File: src/rtl/inst_fetch_ctrl.sv
// Fetch sequencer: owns the PC, reads the instruction ROM into the IR, and applies decode redirects.
// Optional FETCH_CNT_EN adds a fetch_cnt output counting consumed instructions.
module inst_fetch_ctrl #(
    parameter logic [31:0] RESET_PC  = 32'h0000_0000,
    parameter int          ROM_WORDS = 32
) (
    input  logic        clk,
    input  logic        rst_n,
    input  logic        start,
    input  logic        stall,
    output logic [31:0] rom_addr,
    input  logic [31:0] rom_inst,
    output logic [31:0] ir,
    output logic [31:0] ir_pc,
    output logic        ir_valid,
    input  logic        ir_ready,
    input  logic        br_taken,
    input  logic [15:0] br_offset,
    input  logic        jmp_valid,
    input  logic [25:0] jmp_target,
`ifdef FETCH_CNT_EN
    output logic [31:0] fetch_cnt,
`endif
    output logic        halted
);

    localparam logic [31:0] WIN_END = 32'(ROM_WORDS * 4);

    typedef enum logic [1:0] {IDLE, RUN, DONE} state_t;

    state_t      state;
    logic [31:0] pc;
    logic        fire, redirect, active, take, in_window;
    logic [31:0] pc_plus4, br_target, jmp_addr, target;

    assign rom_addr  = pc;
    assign fire      = ir_valid & ir_ready;
    assign redirect  = fire & (br_taken | jmp_valid);
    assign pc_plus4  = ir_pc + 32'd4;
    assign br_target = pc_plus4 + {{14{br_offset[15]}}, br_offset, 2'b00};
    assign jmp_addr  = {pc_plus4[31:28], jmp_target, 2'b00};
    assign target    = jmp_valid ? jmp_addr : br_target;
    // The start edge itself already fetches, so the first word appears one edge after start.
    assign active    = (state == RUN) | ((state == IDLE) & start);
    assign take      = active & (!ir_valid | fire);
    assign in_window = pc < WIN_END;

    always_ff @(posedge clk or negedge rst_n) begin
        if (!rst_n) begin
            state    <= IDLE;
            pc       <= RESET_PC;
            ir       <= 32'h0;
            ir_pc    <= 32'h0;
            ir_valid <= 1'b0;
            halted   <= 1'b0;
        end else begin
            halted <= !redirect & (state == DONE) & !ir_valid;
            if (redirect) begin
                pc       <= target;
                ir_valid <= 1'b0;
                state    <= RUN;
            end else if (!stall || state == IDLE) begin
                if (state == IDLE && start)
                    state <= RUN;
                if (take) begin
                    if (in_window) begin
                        ir       <= rom_inst;
                        ir_pc    <= pc;
                        pc       <= pc + 32'd4;
                        ir_valid <= 1'b1;
                    end else begin
                        ir_valid <= 1'b0;
                        state    <= DONE;
                    end
                end else if (state == DONE && fire) begin
                    ir_valid <= 1'b0;
                end
            end
        end
    end

`ifdef FETCH_CNT_EN
    // A redirecting fire may coincide with stall; it still consumes an instruction.
    always_ff @(posedge clk or negedge rst_n) begin
        if (!rst_n)
            fetch_cnt <= 32'h0;
        else if (fire && (redirect || !stall))
            fetch_cnt <= fetch_cnt + 32'd1;
    end
`endif

endmodule
File: config.mk
export PLATFORM = asap7
export DESIGN_NAME = inst_fetch_ctrl
export DESIGN_NICKNAME = d
export VERILOG_FILES = /design/src/rtl/inst_fetch_ctrl.sv
export SDC_FILE = /design/constraint.sdc
export NUM_CORES = 1
export LEC_CHECK = 0
export BUFFER_PORTS_ARGS = -buffer_cell BUFx2_ASAP7_75t_R
export CORE_MARGIN = 0.5
export CORE_UTILIZATION = 45
export CORNER = BC
export CTS_BUF_LIST = BUFx8_ASAP7_75t_R
export CTS_CLUSTER_SIZE = 24
export DETAILED_ROUTE_END_ITERATION = 16
export PLACE_DENSITY = 0.77
export RECOVER_POWER = 50
export SLEW_MARGIN = 20
export SYNTH_ARGS = -nofsm -noshare
export SYNTH_HDL_FRONTEND = slang
export SYNTH_SLANG_ARGS = --single-unit
export TNS_END_PERCENT = 10
File: constraint.sdc
# times in ps, capacitances in fF
create_clock -name clk -period 785 [get_ports clk]
set_input_delay 117.75 -clock clk [delete_from_list [all_inputs] [get_ports clk]]
set_output_delay 117.75 -clock clk [all_outputs]
set_load 2 [all_outputs]
# Word level (Yosys, flattened, before mapping)
# Index checks and enable logic that the tools add are counted.
dict set report word_totals {
  ff_bits 100
  input_bits 81
  output_inout_bits 98
  word_cells 51
}
dict set report op_classes {
  addsub 3
  magnitude_cmp 1
  n_eq_ne 2
  mux 15
  n_bitwise 10
  reduce_logical 14
}
# operator count
set op_table {}
lappend op_table {{two-way mux 32 bit} 5}
lappend op_table {{adder 32 x 3 -> 32 bit (second input constant)} 2}
lappend op_table {{adder 32 bit} 1}
lappend op_table {{less-than comparator 32 x 8 -> 1 bit (second input constant)} 1}
lappend op_table {{two-way mux 2 bit} 5}
lappend op_table {{bitwise AND 1 bit} 6}
lappend op_table {{nonzero test 2 bit} 3}
lappend op_table {{two-way mux 1 bit} 5}
lappend op_table {{AND reduction 4 bit} 1}
lappend op_table {{zero test 1 bit} 3}
lappend op_table {{OR 1 bit} 3}
lappend op_table {{AND reduction 3 bit} 1}
lappend op_table {{nonzero test 3 bit} 1}
lappend op_table {{equality test 2 x 1 -> 1 bit (second input constant)} 1}
lappend op_table {{equality test 2 bit (second input constant)} 1}
lappend op_table {{logical AND 1 bit} 2}
lappend op_table {{zero test 2 bit} 1}
lappend op_table {{AND reduction 2 bit} 1}
lappend op_table {{logical OR 1 bit} 1}
lappend op_table {{inverter 1 bit} 1}

# Logic depth before layout (Yosys ltp)
# Gate-level depths: netlist (run 1).
dict set report depth {
  depth_word 7
  mapped_depth 15
  ltp_nobuf 13
}

# Worst setup path after synthesis (run 1)
# OpenSTA, ideal clock, no wires.
dict set report synth_path {
  kind {in2reg}
  startpoint {input br_offset[0]}
  endpoint {register pc[26], in the netlist rom_addr[26]}
  setup_time_ps 14.7
  arrival_time_ps 366.3
  slack_ps 404.0
  stages 13
  n_path_buf 0
  cell_sequence {AND2x2 -> FAx1 -> INVx1 -> AND3x1 -> OA221x2 -> AO31x2 -> AND4x1 -> OA211x2 -> NOR2x1 -> OA31x2 -> OA21x2 -> XOR2x2 -> AO21x1}
}
dict set report synth_between {
  elab_chain_len 3
}
# element line_no
set synth_lines {}
lappend synth_lines {{start: declaration} 18} ;# input logic [15:0] br_offset,
lappend synth_lines {{adder 32 bit} 40} ;# assign br_target = pc_plus4 + {{14{br_offset[15]}}, br_offset, 2'b00};
lappend synth_lines {{two-way mux 32 bit} 42} ;# assign target = jmp_valid ? jmp_addr : br_target;
lappend synth_lines {{two-way mux 32 bit} 58} ;# if (redirect) begin
lappend synth_lines {{end signal: assignment} 59} ;# pc <= target;
lappend synth_lines {{end signal: assignment} 69} ;# pc <= pc + 32'd4;
lappend synth_lines {{end: declaration} 32} ;# logic [31:0] pc;
# No other way between the ends.
# A chain may end at the register's enable or synchronous reset.

# Worst setup path after layout (run 1)
dict set report layout_path {
  startpoint {input br_offset[15]}
  endpoint {register pc[23], in the netlist rom_addr[23]}
}
# Same word-level chain as after synthesis.

==> results.json, run 1 <==
{
  "slew_violations": 0,
  "via_count": 9631,
  "dr_wl_m4_um": 311,
  "stdcell_count": 1322,
  "port_buffers": 178,
  "max_clock_freq_ghz": 2.07,
  "grt_pass1_wl_mm": 4.38,
  "dpl.hpwl_mm": 2.19,
  "synthToLayoutAreaGrowth_pct": 16.3,
  "cts_tree": "done",
  "grt_pass1_vias": 8704,
  "reg2regPathDepth": 11,
  "place_congestion": 0.578,
  "ctsHoldBuffers": 0,
  "synth_compound_area_share_pct": 23.9,
  "layout-drive-gt1-share_pct": 41.4,
  "use_m4_pct": 3.61,
  "root_buffer": "BUFx8",
  "use_m2_pct": 25.3,
  "cp-start-kind": "primary input",
  "postPlaceCellArea_um2": 138,
  "synthSimpleGateAreaFrac_pct": 26.3,
  "routed_via_density": 7.29,
  "drv_cap": 0,
  "cpPeakStageDelay_ps": 110,
  "path_cells": "BUFx2, INVx1, OR4x1, OA31x2, AND2x2, OR5x1, AO211x2, NAND2x1, XNOR2x2, NAND2x1, AO32x1",
  "crit_arrival_ps": 511,
  "max-slew-margin-rel_pct": 28.3,
  "drt-total-wl_mm": 2.80,
  "synthCells": 966,
  "tightest_slew_ps": 229,
  "finClkSkew_ps": 4.94,
  "clockBufferDepth": 2,
  "finalPower_uw": 538,
  "critPathKind": "in -> reg",
  "place_ws_ps": 264,
  "yosysSeqAreaShare_pct": 31.2,
  "drt_pass1_iterations": 4,
  "nNetsFinal": 1279,
  "busiest_layer": "M2",
  "timing.critical_path.from": "br_offset[15]",
  "antenna_left": 0,
  "min_period_over_period_pct": 61.4,
  "cts_sinks": 100,
  "wl_m3_mm": 1.42,
  "path_clk_slew_ps": 16,
  "setup_tns_ps": 0,
  "cts_resized": 0,
  "n_fill_cell": 1460,
  "drt-m2-wl_um": 986,
  "drt_iter0_drc": 209,
  "rsz0062_at_grt": "false",
  "fin_area_um2": 141,
  "status": "completed",
  "async_flop_share_pct": 100,
  "cts_buffers": 9,
  "grt-ovfl-total": 0,
  "period_needed_ps": 482,
  "grtUsagem3_pct": 23.0,
  "cts_setup_buffers": 0,
  "cp.required_ps": 814,
  "dp_cells": 1306,
  "path_common_cell": "NAND2x1",
  "synth_seq_cells": 100,
  "synth_cell_type_count": 43,
  "yosys_warnings": 1,
  "r2r_slack_ps": 348,
  "hold_viol": 0,
  "end_kind": "register",
  "rr_endpoint": "rom_addr[24]$_DFFE_PN0P_",
  "synth_top_cell_area_share_pct": 31.2,
  "grt_max_degree": 58,
  "ios": 179,
  "finalSetupViolCount": 0,
  "start_util_pct": 45.8,
  "powerDensity_nw_per_um2": 3810,
  "final_common_cell": "BUFx2",
  "final_cell_mix": "BUFx2 (179), INVx1 (126), DFFASRHQNx1 (100), TIEHIx1 (100), AND2x2 (83)",
  "core_region_area_um2": 265,
  "synth_comb_area_leader": "simple AND/OR/NAND/NOR gates",
  "post_synth.cell_area_avg_um2": 0.126,
  "drc": 0,
  "ir_worst_vdd_v": 0.00222,
  "grt_usage_pct": 11.1,
  "detail_route.wl_per_cell_um": 2.12,
  "num_rows": 60,
  "hold_start": "rom_addr[18]$_DFFE_PN0P_",
  "holdPathStages": 1,
  "syn-cell-area_um2": 122,
  "die_w_um": 17.4,
  "r2r-start": "ir_pc[6]$_DFFE_PN0P_",
  "netlist_top_cells_area": "DFFASRHQNx1 (31%), XNOR2x2 (8.1%), AND2x2 (6.0%)",
  "synth_adder_area_share_pct": 0.816,
  "fin_ws_ps": 303,
  "yosysTopAreaCell": "DFFASRHQNx1",
  "diodes": 0,
  "htreeDepth": 3,
  "hold_path.class": "reg -> reg",
  "min_to": "rom_addr[18]$_DFFE_PN0P_",
  "worstSkewPairLatency_ps": 46,
  "synth-xor-area-share_pct": 9.41,
  "cp_slowest_cell": "INVx1",
  "power_leakage_nw": 84.0,
  "dieArea_um2": 304,
  "crit_fanout": 49,
  "ys.flop_type": "DFFASRHQNx1",
  "die_y_um": 17.4
}
==> synthesized netlist by cell type (4+ instances only) <==
cell type	count
INVx1	126
DFFASRHQNx1	100
AND2x2	83
AO21x1	82
XNOR2x2	61
BUFx2	51
OA21x2	51
NAND2x1	50
OR2x2	44
OR3x1	44
NOR2x1	40
OA211x2	28
AND3x1	26
OR4x1	22
AOI21x1	21
OAI21x1	20
AO32x1	16
AND4x1	13
OR5x1	9
AO22x1	7
XOR2x2	7
MAJx2	6
NOR3x1	6
AND5x1	5
AO211x2	5
AO31x2	5
BUFx3	5
AO221x1	4
OA31x2	4
==> layer usage <==
metal | share of wire [%] | vias up
M7 | 0 | -
M6 | 0 | 0
M5 | 2.9 | 0
M4 | 11 | 120
M3 | 51 | 667
M2 | 35 | 5213
M1 | - | 3631
==> logic make-up (layout without fill, tap and decap cells) <==
kind of cell               count (synthesis)  in the layout
xor gates and xnor gates                  71             71
and+or+nand+nor                          347            347
DFF                                      100            100
AOI/OAI and AO/OA                        255            255
buffers and inverters                    185            322
other                                      1            100
adders and majority gates                  7              7
==> sequential cells by signal, summed over array words and instances (netlist names) <==
signal / flops
ir: 32
ir_valid: 1
halted: 1
ir_pc: 32
state: 2
rom_addr: 32
==> area by class of cell <==
type | instances | area [um^2] | share of cell area (%)
Clock buffer | 9 | 1.57 | 1.11
Clock inverter | 7 | 1.87 | 1.32
Inverter | 126 | 5.51 | 3.90
Multi-Input combinational cell | 680 | 73.5 | 52.0
Sequential cell | 100 | 37.9 | 26.8
Tap cell | 120 | 3.50 | 2.48
Tie cell | 100 | 4.37 | 3.10
Timing Repair Buffer | 180 | 13.1 | 9.30
==> report_power, final <==
| part | internal (mW) | leakage, nW | total (mW) | switching [mW] |
|---|---|---|---|---|
| clock network | 0.0630 | 2.23 | 0.151 | 0.0879 |
| logic | 0.0928 | 71.3 | 0.188 | 0.0954 |
| registers | 0.175 | 10.4 | 0.199 | 0.0238 |
| total | 0.331 | 84.0 | 0.538 | 0.207 |
==> critical path: cells and delay by family <==
kind | cells | cell delay, ps
buffers and inverters | 2 | 171
and+or+nand+nor | 5 | 116
AOI/OAI and AO/OA | 3 | 64
xor gates and xnor gates | 1 | 28
==> through the flow <==
stage / utilization, % / hold WS, ps
detailed placement: 52.0 / 43.1
CTS: 53.3 / 43.4
global route: 53.3 / 44.2
global placement: 52.0 / 43.1
floorplan: - / 40.0
finish: 53.3 / 42.9
==> how the worst max path moves through the flow <==
stage               slack, ps                        to  depth (start not counted)
detailed placement        264  rom_addr[23]$_DFFE_PN0P_                         11
global route              285  rom_addr[23]$_DFFE_PN0P_                         11
finish                    303  rom_addr[23]$_DFFE_PN0P_                         11
global placement          270  rom_addr[23]$_DFFE_PN0P_                         11
floorplan                 404  rom_addr[26]$_DFFE_PN0P_                         13
CTS                       309  rom_addr[23]$_DFFE_PN0P_                         11
(Power assumes the default switching activity.)
==> run 2, diff against run 1 <==
--- a/config.mk
+++ b/config.mk
@@ -12,7 +12,7 @@
 export CTS_BUF_LIST = BUFx8_ASAP7_75t_R
 export CTS_CLUSTER_SIZE = 24
 export DETAILED_ROUTE_END_ITERATION = 16
-export PLACE_DENSITY = 0.77
+export PLACE_DENSITY = 0.8
 export RECOVER_POWER = 50
 export SLEW_MARGIN = 20
 export SYNTH_ARGS = -nofsm -noshare
==> constraint.sdc (replaced) <==
# times in ps, capacitances in fF
create_clock -name clk -period 415 [get_ports clk]
set_input_delay 62.25 -clock clk [delete_from_list [all_inputs] [get_ports clk]]
set_output_delay 62.25 -clock clk [all_outputs]
set_load 2 [all_outputs]
==> run 2 against run 1 <==
Largest power group unchanged. Global-route usage is 0.057 points lower. Final cell count up 1.1%. First-iteration DRC count is 5.3% higher. Highest routed layer unchanged. Clock skew grew 0.23 ps. Combinational power up 89%. Clock-buffer cell count stayed put. Worst setup slack worse by 280 ps.
==> results.json, run 2 (synthesis results as in run 1) <==
{
  "drt_pass1_iterations": 4,
  "crit_fanout": 13,
  "cts_buffers": 9,
  "ir_worst_vdd_v": 0.00559,
  "core_region_area_um2": 265,
  "place_congestion": 0.608,
  "setup_tns_ps": 0,
  "power_leakage_nw": 86.0,
  "htreeDepth": 3,
  "slew_violations": 0,
  "path_clk_slew_ps": 21,
  "switching_share_pct": 38.4,
  "tightest_slew_ps": 254,
  "share_comb_of_total_power_pct": 35.0,
  "num_rows": 60,
  "r2r_slack_ps": 25,
  "clockBufferDepth": 2,
  "hold_viol": 0,
  "end_kind": "register",
  "hold_path.class": "in -> reg",
  "status": "completed",
  "diodes": 0,
  "routed_via_density": 7.22,
  "fin_ws_ps": 25.4,
  "ios": 179,
  "synthToLayoutAreaGrowth_pct": 17.3,
  "grt_usage_pct": 11.1,
  "drt-total-wl_mm": 2.77,
  "final_cell_mix": "BUFx2 (179), INVx1 (126), DFFASRHQNx1 (100), TIEHIx1 (100), AND2x2 (83)",
  "wl_m3_mm": 1.36,
  "rsz0062_at_grt": "false",
  "pwr-share-seq_pct": 37.1,
  "dpl.hpwl_mm": 2.20,
  "start_util_pct": 45.8,
  "drt_iter0_drc": 220,
  "root_buffer": "BUFx8",
  "grt_pass1_vias": 8782,
  "period_needed_ps": 390,
  "nNetsFinal": 1293,
  "cts_tree": "done",
  "crit_arrival_ps": 420,
  "powerDensity_nw_per_um2": 7120,
  "place_ws_ps": 33.2,
  "dieArea_um2": 304,
  "finalSetupViolCount": 0,
  "dr_wl_m4_um": 326,
  "grt_pass1_wl_mm": 4.36,
  "die_y_um": 17.4,
  "max_clock_freq_ghz": 2.57,
  "max-slew-margin-rel_pct": 20.7,
  "min_period_over_period_pct": 93.9,
  "ctsHoldBuffers": 0,
  "final_common_cell": "BUFx2",
  "grt-ovfl-total": 0,
  "critPathKind": "reg -> reg",
  "antenna_left": 0,
  "port_buffers": 178,
  "drc": 0,
  "n_fill_cell": 1424,
  "cp.required_ps": 445,
  "grt_max_degree": 67,
  "finClkSkew_ps": 5.18,
  "drt-m2-wl_um": 982,
  "pwr-share-clk_pct": 27.9,
  "worstSkewPairLatency_ps": 46,
  "cp-start-kind": "register",
  "detail_route.wl_per_cell_um": 2.07,
  "layout-drive-gt1-share_pct": 42.1,
  "drv_cap": 0,
  "cts_setup_buffers": 0,
  "cts_sinks": 100,
  "p_int_uw": 625,
  "cts_resized": 0,
  "via_count": 9647,
  "p_sw_uw": 389,
  "die_w_um": 17.4
}
==> run 2: cell count changes in the layout (fill, tap and decap cells not counted) <==
cell	before	now
CKINVDCx5p33	0	1
CKINVDCx10	1	0
INVx11	0	1
BUFx3	1	13
CKINVDCx8	3	2
BUFx6f	0	2
==> run 2: worst max-delay path, stage by stage (launching register included) <==
cell and delay (ps):
DFFASRHQNx1 62, OR5x1 65, BUFx3 36, OR4x1 29, OA211x2 29, NOR2x1 11, AND4x1 25, OA211x2 26
NOR2x1 12, OA31x2 22, OA21x2 19, XOR2x2 23, AO21x1 13
==> run 2: final timing paths <==
path	start	end	cells after the start
max	ir_pc[2]$_DFFE_PN0P_	rom_addr[26]$_DFFE_PN0P_	12
min	rom_inst[19]	ir[19]$_DFFE_PN0P_	2
max reg2reg	ir_pc[2]$_DFFE_PN0P_	rom_addr[26]$_DFFE_PN0P_	12
min reg2reg	rom_addr[25]$_DFFE_PN0P_	rom_addr[25]$_DFFE_PN0P_	1
max in group asynchronous	rst_n	ir_pc[14]$_DFFE_PN0P_	2
min in group asynchronous	rst_n	ir_pc[30]$_DFFE_PN0P_	1
==> run 2: final cells by class <==
cell class | count | area, um^2 | area share, %
Clock inverter | 7 | 1.71 | 1.20
Tie cell | 100 | 4.37 | 3.07
Multi-Input combinational cell | 680 | 73.5 | 51.5
Clock buffer | 9 | 1.57 | 1.10
Timing Repair Buffer | 194 | 14.5 | 10.2
Sequential cell | 100 | 37.9 | 26.6
Tap cell | 120 | 3.50 | 2.46
Inverter | 126 | 5.51 | 3.87
==> run 2: power groups by stage <==
stage,Clock (mW),Sequential [mW],Combinational (mW)
global placement,0,0.382,0.353
detailed placement,0,0.384,0.355
finish,0.283,0.377,0.355
global route,0.295,0.380,0.371
floorplan,0,0.374,0.241
CTS,0.285,0.376,0.356
==> run 2: per-layer routing <==
layer / GRT usage, % / vias up / share of wire, %
M1: - / 3659 / -
M2: 25.6 / 5254 / 36
M3: 22.1 / 627 / 49
M4: 3.53 / 107 / 12
M5: 3.14 / 0 / 3.4
M6: 0 / 0 / 0
M7: 0 / - / 0
==> run 2: metrics by stage <==
step | cell area (um^2) | power (mW) | utilization, % | hold slack (ps) | cells
6_report | 143 | 1.01 | 53.8 | 26.2 | 1336
5_1_grt | 143 | 1.05 | 53.8 | 24.0 | 1336
4_1_cts | 143 | 1.02 | 53.8 | 26.0 | 1336
3_5_place_dp | 139 | 0.739 | 52.6 | 42.8 | 1320
3_3_place_gp | 139 | 0.736 | 52.6 | 43.0 | 1320
2_1_floorplan | 126 | 0.616 | - | 40.0 | 1065
==> run 3, diff against run 2 <==
--- a/config.mk
+++ b/config.mk
@@ -7,12 +7,12 @@
 export LEC_CHECK = 0
 export BUFFER_PORTS_ARGS = -buffer_cell BUFx2_ASAP7_75t_R
 export CORE_MARGIN = 0.5
-export CORE_UTILIZATION = 45
+export CORE_UTILIZATION = 50
 export CORNER = BC
 export CTS_BUF_LIST = BUFx8_ASAP7_75t_R
 export CTS_CLUSTER_SIZE = 24
 export DETAILED_ROUTE_END_ITERATION = 16
-export PLACE_DENSITY = 0.8
+export PLACE_DENSITY = 0.86
 export RECOVER_POWER = 50
 export SLEW_MARGIN = 20
 export SYNTH_ARGS = -nofsm -noshare
==> run 3 against run 2 <==
Via count is 0.98% higher. Cell area is 0.17% lower. Core utilization up 5.9 points. Largest power group unchanged. Clock skew shrank 1.8 ps. Sequential power about the same. Routed wire length decreased by 0.47%. Die area fell by 9.4%. Clock-buffer cell count is the same. Final cell count fell by 0.22%.
==> results.json, run 3 (synthesis results as in run 1) <==
{
  "status": "completed",
  "dieArea_um2": 275,
  "final_cell_mix": "BUFx2 (181), INVx1 (126), DFFASRHQNx1 (100), TIEHIx1 (100), AND2x2 (83)",
  "cts_tree": "done",
  "stdcell_count": 1333,
  "die_w_um": 16.6,
  "n_fill_cell": 1265,
  "hold_path.class": "in -> reg",
  "htreeDepth": 3,
  "ir_worst_vdd_v": 0.00392,
  "grt_usage_pct": 11.9,
  "grtUsagem3_pct": 24.2,
  "grt_pass1_wl_mm": 4.32,
  "max-slew-margin-rel_pct": 49.1,
  "cp-start-kind": "register",
  "hold_viol": 0,
  "regArea_um2": 37.9,
  "cts_setup_buffers": 0,
  "rsz0062_at_grt": "false",
  "dp_cells": 1317,
  "path_clk_slew_ps": 22,
  "cts_resized": 0,
  "via_count": 9742,
  "die_y_um": 16.6,
  "grt_pass1_vias": 8897,
  "multi_input_area_um2": 73.5,
  "setup_tns_ps": 0,
  "port_buffers": 178,
  "period_needed_ps": 382,
  "min_period_over_period_pct": 91.9,
  "drt_pass1_iterations": 4,
  "tightest_slew_ps": 163,
  "drt-m2-wl_um": 912,
  "dpl.hpwl_mm": 2.19,
  "cts_sinks": 100,
  "start_util_pct": 50.9,
  "drc": 0,
  "max_clock_freq_ghz": 2.62,
  "final_common_cell": "BUFx2",
  "finalPower_mw": 1.02,
  "end_kind": "register",
  "finalSetupViolCount": 0,
  "antenna_left": 0,
  "fin_worst_hold_slack_ps": 26.1,
  "powerDensity_nw_per_um2": 7140,
  "grt-ovfl-total": 0,
  "detail_route.wl_per_cell_um": 2.07,
  "use_m2_pct": 26.4,
  "worstSkewPairLatency_ps": 44,
  "dr_wl_m4_um": 353,
  "cp.required_ps": 446,
  "place_congestion": 0.593,
  "grt_max_degree": 49,
  "routed_via_density": 7.31,
  "ios": 179,
  "diodes": 0,
  "root_buffer": "BUFx8",
  "power_leakage_nw": 86.2,
  "wl_m3_mm": 1.37,
  "layout-drive-gt1-share_pct": 42.2,
  "drv_cap": 0,
  "crit_arrival_ps": 412,
  "slew_violations": 0,
  "use_m4_pct": 3.94,
  "clockBufferDepth": 2,
  "finClkSkew_ps": 3.36,
  "core_region_area_um2": 239,
  "nNetsFinal": 1296,
  "cts_buffers": 9,
  "busiest_layer": "M2",
  "synthToLayoutAreaGrowth_pct": 17.1,
  "num_rows": 57,
  "drt_iter0_drc": 282,
  "ctsHoldBuffers": 0,
  "crit_fanout": 15,
  "critPathKind": "reg -> reg",
  "drt-total-wl_mm": 2.75
}
-- run 3: changes by cell type in the layout (fill, tap and decap cells not counted), sizes merged --
cell / before / now
BUF: 203 / 206
CKINVDC: 4 / 3
INV: 129 / 130
-- run 3: final cells by class --
type,count,share of cell area [%]
clock buffers,9,1.11
clock inverters,7,1.02
inverters,126,3.87
multi-input cells,680,51.6
flip-flops and latches,100,26.6
well taps,114,2.34
tie cells,100,3.07
repair buffers,197,10.3
-- run 3: final timing paths --
kind | to | startpoint | cells after the start | slack, ps
worst max register to register | rom_addr[23]$_DFFE_PN0P_ | ir_pc[4]$_DFFE_PN0P_ | 12 | 33
min in group asynchronous | ir_pc[28]$_DFFE_PN0P_ | rst_n | 1 | 44
worst min register to register | rom_addr[25]$_DFFE_PN0P_ | rom_addr[25]$_DFFE_PN0P_ | 1 | 45
max in group asynchronous | ir[29]$_DFFE_PN0P_ | rst_n | 2 | 265
worst max-delay path | rom_addr[23]$_DFFE_PN0P_ | ir_pc[4]$_DFFE_PN0P_ | 12 | 33
worst min-delay path | ir[12]$_DFFE_PN0P_ | rom_inst[12] | 2 | 26
-- run 3: power breakdown --
part | total (mW) | leakage (nW) | switching, mW | internal [mW]
clock network | 0.283 | 2.21 | 0.165 | 0.118
registers | 0.376 | 10.4 | 0.0445 | 0.331
logic | 0.356 | 73.6 | 0.181 | 0.176
total | 1.02 | 86.2 | 0.390 | 0.625
-- run 3: metal layers --
metal | vias to the layer above | part of all wire, %
M1 | 3666 | -
M2 | 5233 | 33
M3 | 719 | 50
M4 | 122 | 13
M5 | 2 | 4.1
M6 | 0 | 0
M7 | - | 0
-- run 3: critical path: stages, from the launching register on --
cell and delay [ps]:
DFFASRHQNx1 56, OR5x1 63, BUFx3 37, XNOR2x2 26
XNOR2x2 27, OR2x2 19, OR3x1 23, OA211x2 29
AO211x2 21, NAND2x1 11, XNOR2x2 27, NAND2x1 7
AO32x1 20
-- run 3: metrics by stage --
stage | area, um^2 | setup WS [ps] | utilization [%]
2_1_floorplan | 126 | 66.5 | -
3_3_place_gp | 139 | 43.1 | 58.4
3_5_place_dp | 139 | 40.1 | 58.4
4_1_cts | 142 | 33.1 | 59.7
5_1_grt | 142 | 22.5 | 59.6
6_report | 142 | 33.5 | 59.6
